## src/rtl/cxl2_cache_d2h_req_responder.sv

```systemverilog
// Host-side CXL.cache D2H request responder: answers device requests with GO-family
// responses, tracks write-pull UQIDs and issues ExtCmp for weakly-ordered writes.
module cxl2_cache_d2h_req_responder #(
    parameter int NUM_UQID = 16,
    parameter int UQID_W   = $clog2(NUM_UQID)
) (
    input  logic              clk,
    input  logic              rst_n,
    input  logic              d2h_req_valid,
    output logic              d2h_req_ready,
    input  logic [4:0]        d2h_req_opcode,
    input  logic [11:0]       d2h_req_cqid,
    input  logic              d2h_req_nt,
    output logic              h2d_rsp_valid,
    input  logic              h2d_rsp_ready,
    output logic [3:0]        h2d_rsp_opcode,
    output logic [11:0]       h2d_rsp_data,
    output logic [1:0]        h2d_rsp_pre,
    output logic [11:0]       h2d_rsp_cqid,
    input  logic              d2h_data_valid,
    input  logic [11:0]       d2h_data_uqid,
    input  logic              d2h_data_bogus,
    input  logic              d2h_data_poison,
    output logic              wr_done_valid,
    output logic [11:0]       wr_done_uqid,
    output logic              wr_done_bogus,
    output logic              wr_done_poison,
    output logic              err_unexp_data,
    output logic [UQID_W:0]   outstanding_cnt
);

    localparam logic [4:0] RDCURR           = 5'b00001;
    localparam logic [4:0] RDOWN            = 5'b00010;
    localparam logic [4:0] RDSHARED         = 5'b00011;
    localparam logic [4:0] RDANY            = 5'b00100;
    localparam logic [4:0] RDOWNNODATA      = 5'b00101;
    localparam logic [4:0] ITOMWR           = 5'b00110;
    localparam logic [4:0] MEMWR            = 5'b00111;
    localparam logic [4:0] CLFLUSH          = 5'b01000;
    localparam logic [4:0] CLEANEVICT       = 5'b01001;
    localparam logic [4:0] DIRTYEVICT       = 5'b01010;
    localparam logic [4:0] CLEANEVICTNODATA = 5'b01011;
    localparam logic [4:0] WOWRINV          = 5'b01100;
    localparam logic [4:0] WOWRINVF         = 5'b01101;
    localparam logic [4:0] WRINV            = 5'b01110;
    localparam logic [4:0] CACHEFLUSHED     = 5'b10000;

    localparam logic [3:0] RSP_GO          = 4'b0100;
    localparam logic [3:0] RSP_GO_WP       = 4'b0101;
    localparam logic [3:0] RSP_EXTCMP      = 4'b0110;
    localparam logic [3:0] RSP_FASTGO_WP   = 4'b1101;

    logic [NUM_UQID-1:0] trk_valid;
    logic [NUM_UQID-1:0] trk_wo;
    logic [11:0]         trk_cqid [NUM_UQID];

    logic [11:0]         ext_mem [NUM_UQID];
    logic [UQID_W-1:0]   ext_rd;
    logic [UQID_W-1:0]   ext_wr;
    logic [UQID_W:0]     ext_cnt;

    logic              out_free;
    logic              ext_empty;
    logic              req_fire;
    logic              alloc;
    logic [UQID_W-1:0] alloc_idx;
    logic [UQID_W-1:0] data_idx;
    logic              data_hit;
    logic              ext_push;
    logic              ext_pop;
    logic [3:0]        dec_op;
    logic [3:0]        dec_state;
    logic              dec_wp;
    logic              dec_wo;
    logic              unused_nt;

    assign unused_nt = d2h_req_nt;
    assign h2d_rsp_pre = 2'b00;

    // Valid/ready: a transfer happens on any cycle where both are high. The request
    // side stalls whenever the response register cannot take a new entry, an ExtCmp
    // is waiting, or every UQID is in use, independent of the offered opcode.
    assign out_free      = !h2d_rsp_valid || h2d_rsp_ready;
    assign ext_empty     = (ext_cnt == '0);
    assign d2h_req_ready = out_free && ext_empty && !(&trk_valid);
    assign req_fire      = d2h_req_valid && d2h_req_ready;
    assign alloc         = req_fire && dec_wp;
    assign ext_pop       = out_free && !ext_empty;

    assign data_idx = d2h_data_uqid[UQID_W-1:0];
    assign data_hit = d2h_data_valid && (d2h_data_uqid[11:UQID_W] == '0) && trk_valid[data_idx];
    assign ext_push = data_hit && trk_wo[data_idx];

    always_comb begin
        dec_op    = RSP_GO;
        dec_state = 4'b0100;
        dec_wp    = 1'b0;
        dec_wo    = 1'b0;
        case (d2h_req_opcode)
            RDCURR:                                  dec_state = 4'b0011;
            RDSHARED:                                dec_state = 4'b0001;
            RDOWN, RDANY, RDOWNNODATA:               dec_state = 4'b0010;
            CLFLUSH, CLEANEVICTNODATA, CACHEFLUSHED: dec_state = 4'b0011;
            CLEANEVICT, DIRTYEVICT, ITOMWR, MEMWR: begin
                dec_op = RSP_GO_WP;
                dec_wp = 1'b1;
            end
            WOWRINV, WOWRINVF, WRINV: begin
                dec_op = RSP_FASTGO_WP;
                dec_wp = 1'b1;
                dec_wo = 1'b1;
            end
            default: ;
        endcase
    end

    // Lowest-index free entry; scanning downward lets the lowest index win.
    always_comb begin
        alloc_idx = '0;
        for (int i = NUM_UQID - 1; i >= 0; i--) begin
            if (!trk_valid[i]) alloc_idx = UQID_W'(i);
        end
    end

    always_ff @(posedge clk or negedge rst_n) begin
        if (!rst_n) begin
            h2d_rsp_valid  <= 1'b0;
            h2d_rsp_opcode <= '0;
            h2d_rsp_data   <= '0;
            h2d_rsp_cqid   <= '0;
        end else if (out_free) begin
            if (!ext_empty) begin
                h2d_rsp_valid  <= 1'b1;
                h2d_rsp_opcode <= RSP_EXTCMP;
                h2d_rsp_data   <= '0;
                h2d_rsp_cqid   <= ext_mem[ext_rd];
            end else if (req_fire) begin
                h2d_rsp_valid  <= 1'b1;
                h2d_rsp_opcode <= dec_op;
                h2d_rsp_data   <= dec_wp ? {{(12-UQID_W){1'b0}}, alloc_idx} : {8'h00, dec_state};
                h2d_rsp_cqid   <= d2h_req_cqid;
            end else begin
                h2d_rsp_valid  <= 1'b0;
            end
        end
    end

    always_ff @(posedge clk or negedge rst_n) begin
        if (!rst_n) begin
            trk_valid       <= '0;
            trk_wo          <= '0;
            outstanding_cnt <= '0;
        end else begin
            if (data_hit) trk_valid[data_idx] <= 1'b0;
            if (alloc) begin
                trk_valid[alloc_idx] <= 1'b1;
                trk_wo[alloc_idx]    <= dec_wo;
            end
            if (alloc && !data_hit)
                outstanding_cnt <= outstanding_cnt + (UQID_W+1)'(1);
            else if (!alloc && data_hit)
                outstanding_cnt <= outstanding_cnt - (UQID_W+1)'(1);
        end
    end

    always_ff @(posedge clk) begin
        if (alloc) trk_cqid[alloc_idx] <= d2h_req_cqid;
        if (ext_push) ext_mem[ext_wr] <= trk_cqid[data_idx];
    end

    // ExtCmp FIFO holds at most one entry per UQID, so it never overflows.
    always_ff @(posedge clk or negedge rst_n) begin
        if (!rst_n) begin
            ext_rd  <= '0;
            ext_wr  <= '0;
            ext_cnt <= '0;
        end else begin
            if (ext_push) ext_wr <= ext_wr + UQID_W'(1);
            if (ext_pop)  ext_rd <= ext_rd + UQID_W'(1);
            if (ext_push && !ext_pop)
                ext_cnt <= ext_cnt + (UQID_W+1)'(1);
            else if (!ext_push && ext_pop)
                ext_cnt <= ext_cnt - (UQID_W+1)'(1);
        end
    end

    always_ff @(posedge clk or negedge rst_n) begin
        if (!rst_n) begin
            wr_done_valid  <= 1'b0;
            wr_done_uqid   <= '0;
            wr_done_bogus  <= 1'b0;
            wr_done_poison <= 1'b0;
            err_unexp_data <= 1'b0;
        end else begin
            wr_done_valid  <= data_hit;
            wr_done_uqid   <= d2h_data_uqid;
            wr_done_bogus  <= d2h_data_bogus;
            wr_done_poison <= d2h_data_poison;
            err_unexp_data <= d2h_data_valid && !data_hit;
        end
    end

endmodule
```

## config.mk

```make
export PLATFORM = ihp-sg13g2
export DESIGN_NAME = cxl2_cache_d2h_req_responder
export DESIGN_NICKNAME = d
export VERILOG_FILES = /design/src/rtl/cxl2_cache_d2h_req_responder.sv
export SDC_FILE = /design/constraint.sdc
export NUM_CORES = 1
export LEC_CHECK = 0
export BUFFER_PORTS_ARGS = -buffer_cell sg13g2_buf_2
export CORE_AREA = 25 25 238 326
export DETAILED_ROUTE_END_ITERATION = 12
export DIE_AREA = 0 0 263 351
export GPL_TIMING_DRIVEN = 0
export PLACE_DENSITY = 0.86
export SLEW_MARGIN = 20
export SYNTH_ARGS = -nofsm -noshare
export SYNTH_HDL_FRONTEND = slang
export SYNTH_SLANG_ARGS = --single-unit
```

## constraint.sdc

```tcl
create_clock -name clk -period 3.1 [get_ports clk]
set_clock_uncertainty 0.2 [all_clocks]
set_input_delay 0.62 -clock clk [delete_from_list [all_inputs] [get_ports clk]]
set_output_delay 0.62 -clock clk [all_outputs]
set_load 0.05 [all_outputs]
```

After elaboration in Yosys (flattened, before gate mapping):

Memory sizes are Yosys's and may differ from the RTL's.
Index checks and enable logic that the tools add are counted.

* equal/unequal tests: 16
* bitwise gates (word level): 3
* $lt $le $gt $ge: 4
* reduce and logical (&&, ||, !) cells: 34
* $add $sub $neg: 6
* muxes and demuxes: 48

Operator list (count)
* $mux 4: 19
* $mux 12: 4
* $eq 5x4->1 const B: 7
* $mux 16: 2
* $eq 5x3->1 const B: 4
* $mux 5: 4
* $and 16x16->16: 1
* $bwmux 16: 1
* $not 16->16: 1
* $or 16x16->16: 1
* $reduce_and 16->1: 1
* $logic_and 1x1->1: 15
* $mux 1: 12
* $add 5x1->5 const B: 2
* $eq 5x2->1 const B: 2
* $lt 4x5->1 const B: 2
* $sub 5x1->5 const B: 2
* $pmux 3 s3: 1
* $add 4x1->4 const B: 2
* $bmux 1 s4: 2
* $demux 1 s4: 2
* $ge 4x1->1 const B: 2
* $logic_not 8->1: 1
* $pmux 4 s2: 1
* 11 further kinds: 20

* memories kept: 2
* logic and storage cells: 128
* flip-flop bits (word level): 95
* input bits: 37
* memory bits (writable): 384

Memory list
* ext_mem: depth 16, width 12, rd ports 1, clocked after Yosys merged registers in 0, wr ports 1, line 57 `logic [11:0] ext_mem [NUM_UQID];`
* trk_cqid: depth 16, width 12, rd ports 1, clocked after Yosys merged registers in 0, wr ports 1, line 55 `logic [11:0] trk_cqid [NUM_UQID];`

Depth between registers and ports, before layout:

Gate-level depths: netlist (run 1).

* depth after elaboration: 22
* gate-level depth with buffers: 12

Least setup slack after synthesis (run 1):

OpenSTA, ideal clock, no wires.

* kind: input -> register
* from: input d2h_data_uqid[4]
* to: memory ext_mem[15][10]
* data required time: 2.782 ns
* path slack: 0.856 ns
* arrival: 1.926 ns
* path buffers: 3
* library setup time: 0.118 ns
* stages on the path: 10
* cells stage by stage: or4_1 -> nor4_2 -> nand3b_1 -> a221oi_1 -> buf_4 -> nand2_2 -> or3_1 -> buf_4 -> buf_16 -> mux2_1

* longest elaborated chain between the ends: 6

RTL lines
* from (decl): line 21 `input logic [11:0] d2h_data_uqid,`
* $logic_not 8->1: line 91 `assign data_hit = d2h_data_valid && (d2h_data_uqid[11:UQID_W] == '0) && trk_valid[data_idx];`
* $logic_and 1x1->1 (2 in series): line 91
* $logic_and 1x1->1: line 92 `assign ext_push = data_hit && trk_wo[data_idx];`
* $mux 1: line 168 `if (ext_push) ext_mem[ext_wr] <= trk_cqid[data_idx];`
* $mux 1 (not written as such): line 168
* to (decl): line 57

No other way between the ends.

Worst setup path after layout (run 1):

* from: input d2h_data_uqid[0]
* to: memory ext_mem[15][1]

* longest elaborated chain between the ends: 6

RTL lines (line)
* $bmux 1 s4: 91
* $mux 1 (not written as such): 91
* $logic_and 1x1->1: 91
* $logic_and 1x1->1: 92
* $mux 1: 168
* $mux 1 (not written as such): 168

Several ways; a longest one is shown, not always the timed one. The select of a mux whose other input is x is not followed.

==> summary.txt, run 1 <==
status: finished, violations left
failing checks: fanout limit
max-fanout violation count: 1
Final ANT Viol Nets: 0
Hold WS: 0.0780 ns
CTS tree: done
PortBufs: 62
vias in the first global route: 14927
wire per inst: 36.8 um
Clk pin slew, worst setup/hold paths: 0.02 ns
worst path arrival time: 3.05 ns
crit share post-route: 0.985
max cap viols: 0
Commonest cells post-synth: 471 x dfrbpq_1, 408 x mux2_1, 128 x mux4_1, 107 x buf_1, 60 x buf_2
Pleak: 1.32 uW
DRC: 0
drt first-iter violations: 799
Tot GR Track Use: 0.114
kind of end point of the critical path: flop
fraction of layout cells with a size suffix above 1: 0.123
drt pass-1 iters: 5
fin crit period: 3.05 ns
drt via density: 6.49
Skew-Pair Late Insertion Delay: 0.32 ns
Pwr Density: 333 nW/um2
die footprint: 92300 um2
Metal3 Routed Length: 30200 um
via count: 14170
Rel. slew slack: 0.791
largest net degree at the start of global routing: 17
Startpoint Class: primary input
CP Data Required Time: 3.09 ns
Crit Path Max Fanout: 8
count leader, synth: dfrbpq_1
sequential area share after synthesis: 0.567
Syn Inst Count: 1536
Max Buffers Root-to-Sink: 3
Worst-Margin Slew: 0.525 ns
total gr overflow: 0
ANT cells: 0
most area-hungry cell type in the Yosys netlist: dfrbpq_1
die span in x: 263 um
main area contributors after synthesis: dfrbpq_1 57%, mux2_1 18%, mux4_1 12%
Yosys reg bits: 471
Layout fillers: 2198
P&R area growth vs syn: 19.4%
Synth Cell Area: 40700 um2
height of the die: 351 um
I/O Pins: 90
clock root buffer: buf_16
final RePlAce weighted congestion: 0.498
Metal2 Routed Length: 45600 um
Syn Area/Cell: 26.5 um2
achievable clock frequency: 0.328 GHz
Pins Over Slew Limit: 0
endpoints failing setup: 0
initial antenna violation count: 0
WL Metal4: 4600 um
CTS Sinks: 471
Routed WL: 80400 um
CTS buffer count: 76
first-pass GRT wire length: 119000 um
postcts setup bufs: 0
Synth top area share: 0.567
hold crit path type: reg -> reg
Yosys cell types: 37
Tot Pwr: 16200 uW
VDD IR max: 6.30 mV
Tapcells: 0
Core Rows: 79
most common flop cell mapped by yosys: dfrbpq_1
final hold violations: 0
CORE AREA: 63400 um2
Initial Util: 0.643
CP Class: in -> reg
nets@finish: 2218
yosys warns: 1
RSZ-0062 raised after global routing: no
DPL Wire Length: 60600 um
CTS H-tree lvls: 4
## where the power goes
part / total, uW / internal (uW) / switching [uW]
registers: 8510 / 8460 / 49.0
clock network: 5640 / 3790 / 1840
logic: 2030 / 1170 / 868
## flip-flops by register name, summed over array words and instances, names as in the netlist, 5 cells and up
register / flops
ext_mem: 192
trk_cqid: 192
trk_valid: 16
trk_wo: 16
h2d_rsp_cqid: 12
wr_done_uqid: 12
ext_cnt: 5
outstanding_cnt: 5
## final timing paths
kind                                        from              end  slack (ns)  cells after the start
worst max register to register      trk_valid[0]   trk_cqid[9][4]        0.33                     13
max in group asynchronous                  rst_n        ext_wr[0]        1.12                      6
worst min register to register   h2d_rsp_cqid[5]  h2d_rsp_cqid[5]        0.08                      2
min in group asynchronous                  rst_n    trk_valid[13]        0.54                      2
worst max-delay path            d2h_data_uqid[0]   ext_mem[15][1]        0.05                     12
worst min-delay path             h2d_rsp_cqid[5]  h2d_rsp_cqid[5]        0.08                      2
## cells in the final DEF, fill, tap and decap left out, drive strengths merged, types with 10 or more instances in the layout
cell	Yosys	layout
nand3	20	20
inv	12	13
dfrbpq	471	471
tielo	1	10
a21oi	26	26
mux4	128	128
xnor2	15	15
o21ai	41	41
and2	31	31
tiehi	1	384
nand2	37	37
mux2	408	408
nand4	22	22
nand2b	24	24
nor2	22	22
buf	222	478
## stage by stage
stage	utilization	setup WS (ns)	std cells	instance area (um2)	TNS, ns
3_3_place_gp	0.696	0.369	1990	44100	0
6_report	0.767	0.0479	2185	48600	0
3_5_place_dp	0.709	-0.369	2103	44900	-37.12
4_1_cts	0.767	0.0438	2185	48600	0
2_1_floorplan	-	0.856	1928	43600	0
5_1_grt	0.767	0.0243	2185	48600	0
## kinds of logic after synthesis
kind of cell    count (synthesis)  synth area share
mux                           536             0.302
flops                         471             0.567
buf+inv                       234            0.0610
simple gates                  194            0.0445
compound gates                 80            0.0189
xor+xnor                       19           0.00677
other cells                     2          0.000357
## final cells by class
type | count | area, um2 | share of cell area
Buffer | 222 | 2420 | 0.0497
Clock buffer | 81 | 3670 | 0.0756
Inverter | 12 | 65.3 | 0.00134
Sequential cell | 471 | 23100 | 0.475
Tie cell | 394 | 2860 | 0.0588
Timing Repair Buffer | 175 | 1390 | 0.0285
Multi-Input combinational cell | 829 | 15100 | 0.311
Clock inverter | 1 | 5.44 | 0.000112
## critical path, cell delays in order
cell and delay, ns:
buf_2 0.06, buf_4 0.13, buf_4 0.12, buf_1 0.29
buf_2 0.22, buf_1 0.40, mux4_1 0.36, mux4_1 0.23
buf_2 0.13, buf_1 0.13, buf_1 0.19, mux2_1 0.16
## routing by layer
layer   global-route usage  up-vias  share of wire
Metal5                   0        -        0.00026
Metal4              0.0104        4          0.057
Metal3               0.154      457           0.38
Metal2               0.310     6759           0.57
Metal1                   -     6950              -
## timing repair
item,in CTS,in global routing
setup endpoints to repair,13,31
pin swaps,0,0
hold buffers,0,0
resized for setup,1,2
Power figures use the tool's default switching activity.
==> inputs of run 2 (changes only) <==
--- a/config.mk
+++ b/config.mk
@@ -6,9 +6,9 @@
 export NUM_CORES = 1
 export LEC_CHECK = 0
 export BUFFER_PORTS_ARGS = -buffer_cell sg13g2_buf_2
-export CORE_AREA = 25 25 238 326
+export CORE_AREA = 25 25 277 280
 export DETAILED_ROUTE_END_ITERATION = 12
-export DIE_AREA = 0 0 263 351
+export DIE_AREA = 0 0 302 305
 export GPL_TIMING_DRIVEN = 0
 export PLACE_DENSITY = 0.86
 export SLEW_MARGIN = 20
==> run 2 against run 1 <==
  * The flow still finishes with violations (fanout limit)
  * First-iteration DRC count is 4.3% higher
  * Fmax increased by 2.1%
  * Final cell count hardly changed
  * Sequential share of layout area about the same
  * Critical path type unchanged
  * Largest power group unchanged
==> summary.txt, run 2 (synthesized netlist as in run 1, its figures left out) <==
status: finished, violations left
failing checks: fanout limit
kind of end point of the critical path: flop
P&R area growth vs syn: 19.4%
fin crit period: 2.99 ns
CTS Sinks: 471
RSZ-0062 raised after global routing: no
Crit Path Max Fanout: 8
CTS buffer count: 76
CTS H-tree lvls: 4
CORE AREA: 63700 um2
endpoints failing setup: 0
Final ANT Viol Nets: 0
die span in x: 302 um
wire per inst: 36.6 um
hold crit path type: reg -> reg
Post-Place Cell Area: 44900 um2
Initial Util: 0.639
DPL Wire Length: 59300 um
achievable clock frequency: 0.334 GHz
via count: 13951
max-fanout violation count: 1
Pleak: 1.35 uW
Worst Reg-to-Reg Cells: 13
setup TNS: 0 ns
nets@finish: 2216
crit-path cells: buf_2, buf_8, buf_2, buf_1, mux4_1, mux2_1, nor2_1, a221oi_1, buf_4, buf_8, buf_1, nand3_1, buf_2, buf_8, buf_1, mux2_1
Final Cell Area: 48600 um2
most frequent cells in the layout: 471 x dfrbpq_1, 408 x mux2_1, 384 x tiehi, 216 x buf_1, 128 x mux4_1
clock root buffer: buf_8
worst path arrival time: 3.06 ns
FF/Latch Area: 23100 um2
Max Buffers Root-to-Sink: 3
total gr overflow: 0
Startpoint Class: primary input
VDD IR max: 3.54 mV
slowest CP cell: a221oi_1
drt pass-1 iters: 5
Pwr Density: 333 nW/um2
DRC: 0
ANT cells: 0
max cap viols: 0
initial antenna violation count: 0
Largest regs: ext_mem (192), trk_cqid (192)
commonest non-fill, non-tap cell in the layout: dfrbpq_1
fraction of layout cells with a size suffix above 1: 0.122
first-pass GRT wire length: 119000 um
depth of the worst hold-timing path: 1
largest net degree at the start of global routing: 17
Util after Layout: 0.763
Skew-Pair Late Insertion Delay: 0.40 ns
final hold violations: 0
CTS tree: done
CP max stage delay: 0.27 ns
vias in the first global route: 14770
PortBufs: 62
Tot Pwr: 16200 uW
Worst-Margin Slew: 0.577 ns
Core Rows: 67
Final WS setup: 0.109 ns
CP Class: in -> reg
Routed WL: 79900 um
I/O Pins: 90
crit share post-route: 0.965
area of the multi-input gates: 15100 um2
final RePlAce weighted congestion: 0.510
Clk pin slew, worst setup/hold paths: 0.02 ns
Layout fillers: 2216
CP Data Required Time: 3.17 ns
Tapcells: 0
Tot GR Track Use: 0.113
drt via density: 6.39
Pins Over Slew Limit: 0
die footprint: 92100 um2
DP Worst Slack: -0.490 ns
height of the die: 305 um
CTS Hold Bufs: 0
drt first-iter violations: 833
Rel. slew slack: 0.770
==> run 2: cell count changes in the layout (fill, tap and decap cells not counted) <==
| cell | previous run | this run |
|---|---|---|
| buf_8 | 26 | 27 |
| buf_1 | 217 | 216 |
| buf_16 | 83 | 82 |
| buf_2 | 125 | 123 |
| buf_4 | 27 | 28 |
==> run 2: final cells by class <==
class	instances	share of cell area
inverters	12	0.00134
clock inverters	1	0.000112
repair buffers	173	0.0283
plain buffers	222	0.0497
tie cells	394	0.0589
multi-input cells	829	0.312
clock buffers	81	0.0752
flip-flops and latches	471	0.475
==> run 2: worst max-delay path, delay by kind of cell <==
kind            cells  cell delay (ns)
buf+inv            10             1.47
simple gates        2             0.15
mux                 3             0.56
compound gates      1             0.27
==> run 2: where the power goes <==
group          total (uW)  internal, uW  switching [uW]
Sequential           8520          8460            53.2
Combinational        2040          1170             874
Clock                5620          3770            1850
==> run 2: repair_timing <==
action / in CTS / in global routing
setup endpoints to repair: 49 / 74
pin swaps: 0 / 1
setup buffers: 0 / 0
resized for setup: 1 / 2
==> run 2: per-stage QoR <==
step / cells / hold WS [ns]
3_3_place_gp: 1990 / 0.0724
3_5_place_dp: 2101 / 0.0747
5_1_grt: 2183 / 0.0544
2_1_floorplan: 1928 / 0.0602
4_1_cts: 2183 / 0.0657
6_report: 2183 / 0.0781
==> run 2: routing by layer <==
metal	track usage	vias up	wire length (um)
Metal5	0	-	47
Metal3	0.175	340	34600
Metal4	0.00198	2	2250
Metal2	0.283	6679	43000
Metal1	-	6930	-
==> run 2: worst paths after layout <==
| check | slack [ns] | start | end |
|---|---|---|---|
| max | 0.11 | d2h_data_uqid[1] | ext_mem[2][5] |
| min | 0.08 | outstanding_cnt[4] | outstanding_cnt[4] |
| max reg2reg | 0.34 | trk_valid[2] | ext_mem[2][5] |
| min reg2reg | 0.08 | outstanding_cnt[4] | outstanding_cnt[4] |
| max in group asynchronous | 1.44 | rst_n | ext_cnt[3] |
| min in group asynchronous | 0.42 | rst_n | h2d_rsp_cqid[3] |
==> inputs of run 3 (changes only) <==
--- a/config.mk
+++ b/config.mk
@@ -6,11 +6,11 @@
 export NUM_CORES = 1
 export LEC_CHECK = 0
 export BUFFER_PORTS_ARGS = -buffer_cell sg13g2_buf_2
-export CORE_AREA = 25 25 277 280
+export CORE_AREA = 25 25 291 294
 export DETAILED_ROUTE_END_ITERATION = 12
-export DIE_AREA = 0 0 302 305
+export DIE_AREA = 0 0 316 319
 export GPL_TIMING_DRIVEN = 0
-export PLACE_DENSITY = 0.86
+export PLACE_DENSITY = 0.79
 export SLEW_MARGIN = 20
 export SYNTH_ARGS = -nofsm -noshare
 export SYNTH_HDL_FRONTEND = slang
==> run 3 against run 2 <==
  * The run still ends with fanout limit unresolved
  * Critical path depth shrank 1
  * Combinational power shrank 2%
  * Count of clock-buffer cells in the layout is the same
  * Critical path type unchanged
==> summary.txt, run 3 (synthesized netlist as in run 1, its figures left out) <==
failing checks: fanout limit
Pleak: 1.73 uW
CTS H-tree lvls: 4
status: finished, violations left
combinational share of power: 0.124
vias in the first global route: 14561
Net Sw Frac: 0.170
nets@finish: 2217
wire per inst: 35.2 um
max cap viols: 0
switching power: 2740 uW
Pins Over Slew Limit: 0
Layout fillers: 2849
slowest CP cell: a221oi_1
Tapcells: 0
Pwr Density: 332 nW/um2
Most common cell on crit path: buf_2
VDD IR max: 3.95 mV
first-pass GRT wire length: 114000 um
P_int: 13400 uW
Worst-Margin Slew: 0.547 ns
die span in x: 316 um
Core Rows: 70
Worst Reg-to-Reg Cells: 13
Skew-Pair Late Insertion Delay: 0.41 ns
hold crit path type: reg -> reg
Clk pin slew, worst setup/hold paths: 0.02 ns
postcts setup bufs: 0
CP max stage delay: 0.32 ns
Hold Startpoint: h2d_rsp_cqid[5]
RSZ-0062 raised after global routing: no
crit share post-route: 0.952
initial antenna violation count: 0
max-fanout violation count: 1
Largest regs: ext_mem (192), trk_cqid (192)
CP bufs+invs: 10
flop2flop setup slack: 0.40 ns
Post-Place Cell Area: 44900 um2
Rel. slew slack: 0.782
Routed WL: 76900 um
FF/Latch Area: 23100 um2
most frequent cells in the layout: 471 x dfrbpq_1, 408 x mux2_1, 384 x tiehi, 218 x buf_1, 128 x mux4_1
endpoints failing setup: 0
R2R Path End: ext_mem[10][4]
CP Class: in -> reg
I/O Pins: 90
Startpoint Class: primary input
area of the multi-input gates: 15100 um2
achievable clock frequency: 0.339 GHz
Max Buffers Root-to-Sink: 3
CP delay by family, top: buffers and inverters
CTS tree: done
crit-path cells: buf_2, inv_1, buf_2, buf_2, mux2_1, nand3b_1, a221oi_1, buf_4, buf_8, buf_1, nand3_1, buf_2, buf_8, buf_1, mux2_1
Metal3 Routed Length: 35100 um
largest net degree at the start of global routing: 17
DPL Wire Length: 58000 um
kind of end point of the critical path: flop
DRC: 0
ANT cells: 0
drt via density: 6.19
depth of the worst hold-timing path: 2
highest metal used: Metal5
Worst R2R Start: trk_valid[2]
commonest non-fill, non-tap cell in the layout: dfrbpq_1
Tot GR Track Use: 0.0987
CTS buffer count: 76
via count: 13519
drt first-iter violations: 572
Worst Hold End: h2d_rsp_cqid[5]
Final ANT Viol Nets: 0
Crit Path Max Fanout: 8
total gr overflow: 0
P&R area growth vs syn: 19.4%
fin crit period: 2.95 ns
worst path arrival time: 3.03 ns
PortBufs: 62
Final Cell Area: 48600 um2
drt pass-1 iters: 5
sequential power share: 0.528
Clk pwr share: 0.349
WL Metal4: 1900 um
setup TNS: 0 ns
CP Data Required Time: 3.18 ns
Initial Util: 0.580
final hold violations: 0
final RePlAce weighted congestion: 0.516
fraction of layout cells with a size suffix above 1: 0.122
Metal2 Routed Length: 39900 um
CORE AREA: 70200 um2
clock root buffer: buf_8
CTS Sinks: 471
height of the die: 319 um
die footprint: 101000 um2
-- run 3: cell types whose count changed in the layout (fill, tap and decap cells not counted), sizes merged --
cell / before / now
buf: 476 / 477
-- run 3: worst min-delay path, delay by kind of cell (launching register included) --
family,cells,cell delay (ns)
DFF,1,0.17
AOI/OAI and AO/OA,1,0.04
and+or+nand+nor,1,0.03
-- run 3: final cells by class --
type | count | area share
Sequential cell | 471 | 0.475
Multi-Input combinational cell | 829 | 0.312
Clock buffer | 81 | 0.0752
Tie cell | 394 | 0.0589
Buffer | 222 | 0.0497
Timing Repair Buffer | 174 | 0.0283
Inverter | 12 | 0.00134
Clock inverter | 1 | 0.000112
-- run 3: worst max-delay path by stage --
stage | start | end | depth (start not counted)
4_1_cts | d2h_data_uqid[3] | ext_mem[10][4] | 15
6_report | d2h_data_uqid[3] | ext_mem[10][4] | 15
3_3_place_gp | d2h_data_uqid[3] | ext_mem[9][8] | 12
5_1_grt | d2h_data_uqid[3] | ext_mem[10][8] | 15
3_5_place_dp | d2h_data_uqid[3] | ext_mem[9][6] | 15
2_1_floorplan | d2h_data_uqid[4] | ext_mem[15][10] | 10
-- run 3: repair_timing --
item | CTS | global route
hold buffers | 0 | 0
gates resized for setup | 1 | 0
pin swaps | 0 | 1
setup endpoints to repair | 20 | 6
cloned | 0 | 0
-- run 3: power by group through the flow --
| stage | logic (uW) | registers [uW] | clock network [uW] |
|---|---|---|---|
| CTS | 1990 | 8510 | 5640 |
| global placement | 1920 | 8570 | 0 |
| floorplan | 1510 | 8640 | 0 |
| finish | 2000 | 8510 | 5630 |
| detailed placement | 1980 | 8580 | 0 |
| global route | 2100 | 8520 | 5860 |
-- run 3: metal layers --
layer / track usage / vias up
Metal1: - / 6937
Metal2: 0.235 / 6371
Metal3: 0.162 / 208
Metal4: 0.00489 / 3
Metal5: 0 / -
-- run 3: per-stage QoR --
stage,power (uW),util,instances,worst slack [ns],hold WS [ns]
4_1_cts,16100,0.692,2184,0.112,0.0701
2_1_floorplan,10200,-,1928,0.856,0.0602
3_5_place_dp,10600,0.640,2102,-0.473,0.0754
5_1_grt,16500,0.692,2184,0.000460,0.0489
6_report,16100,0.692,2184,0.150,0.0851
3_3_place_gp,10500,0.628,1990,0.218,0.0694
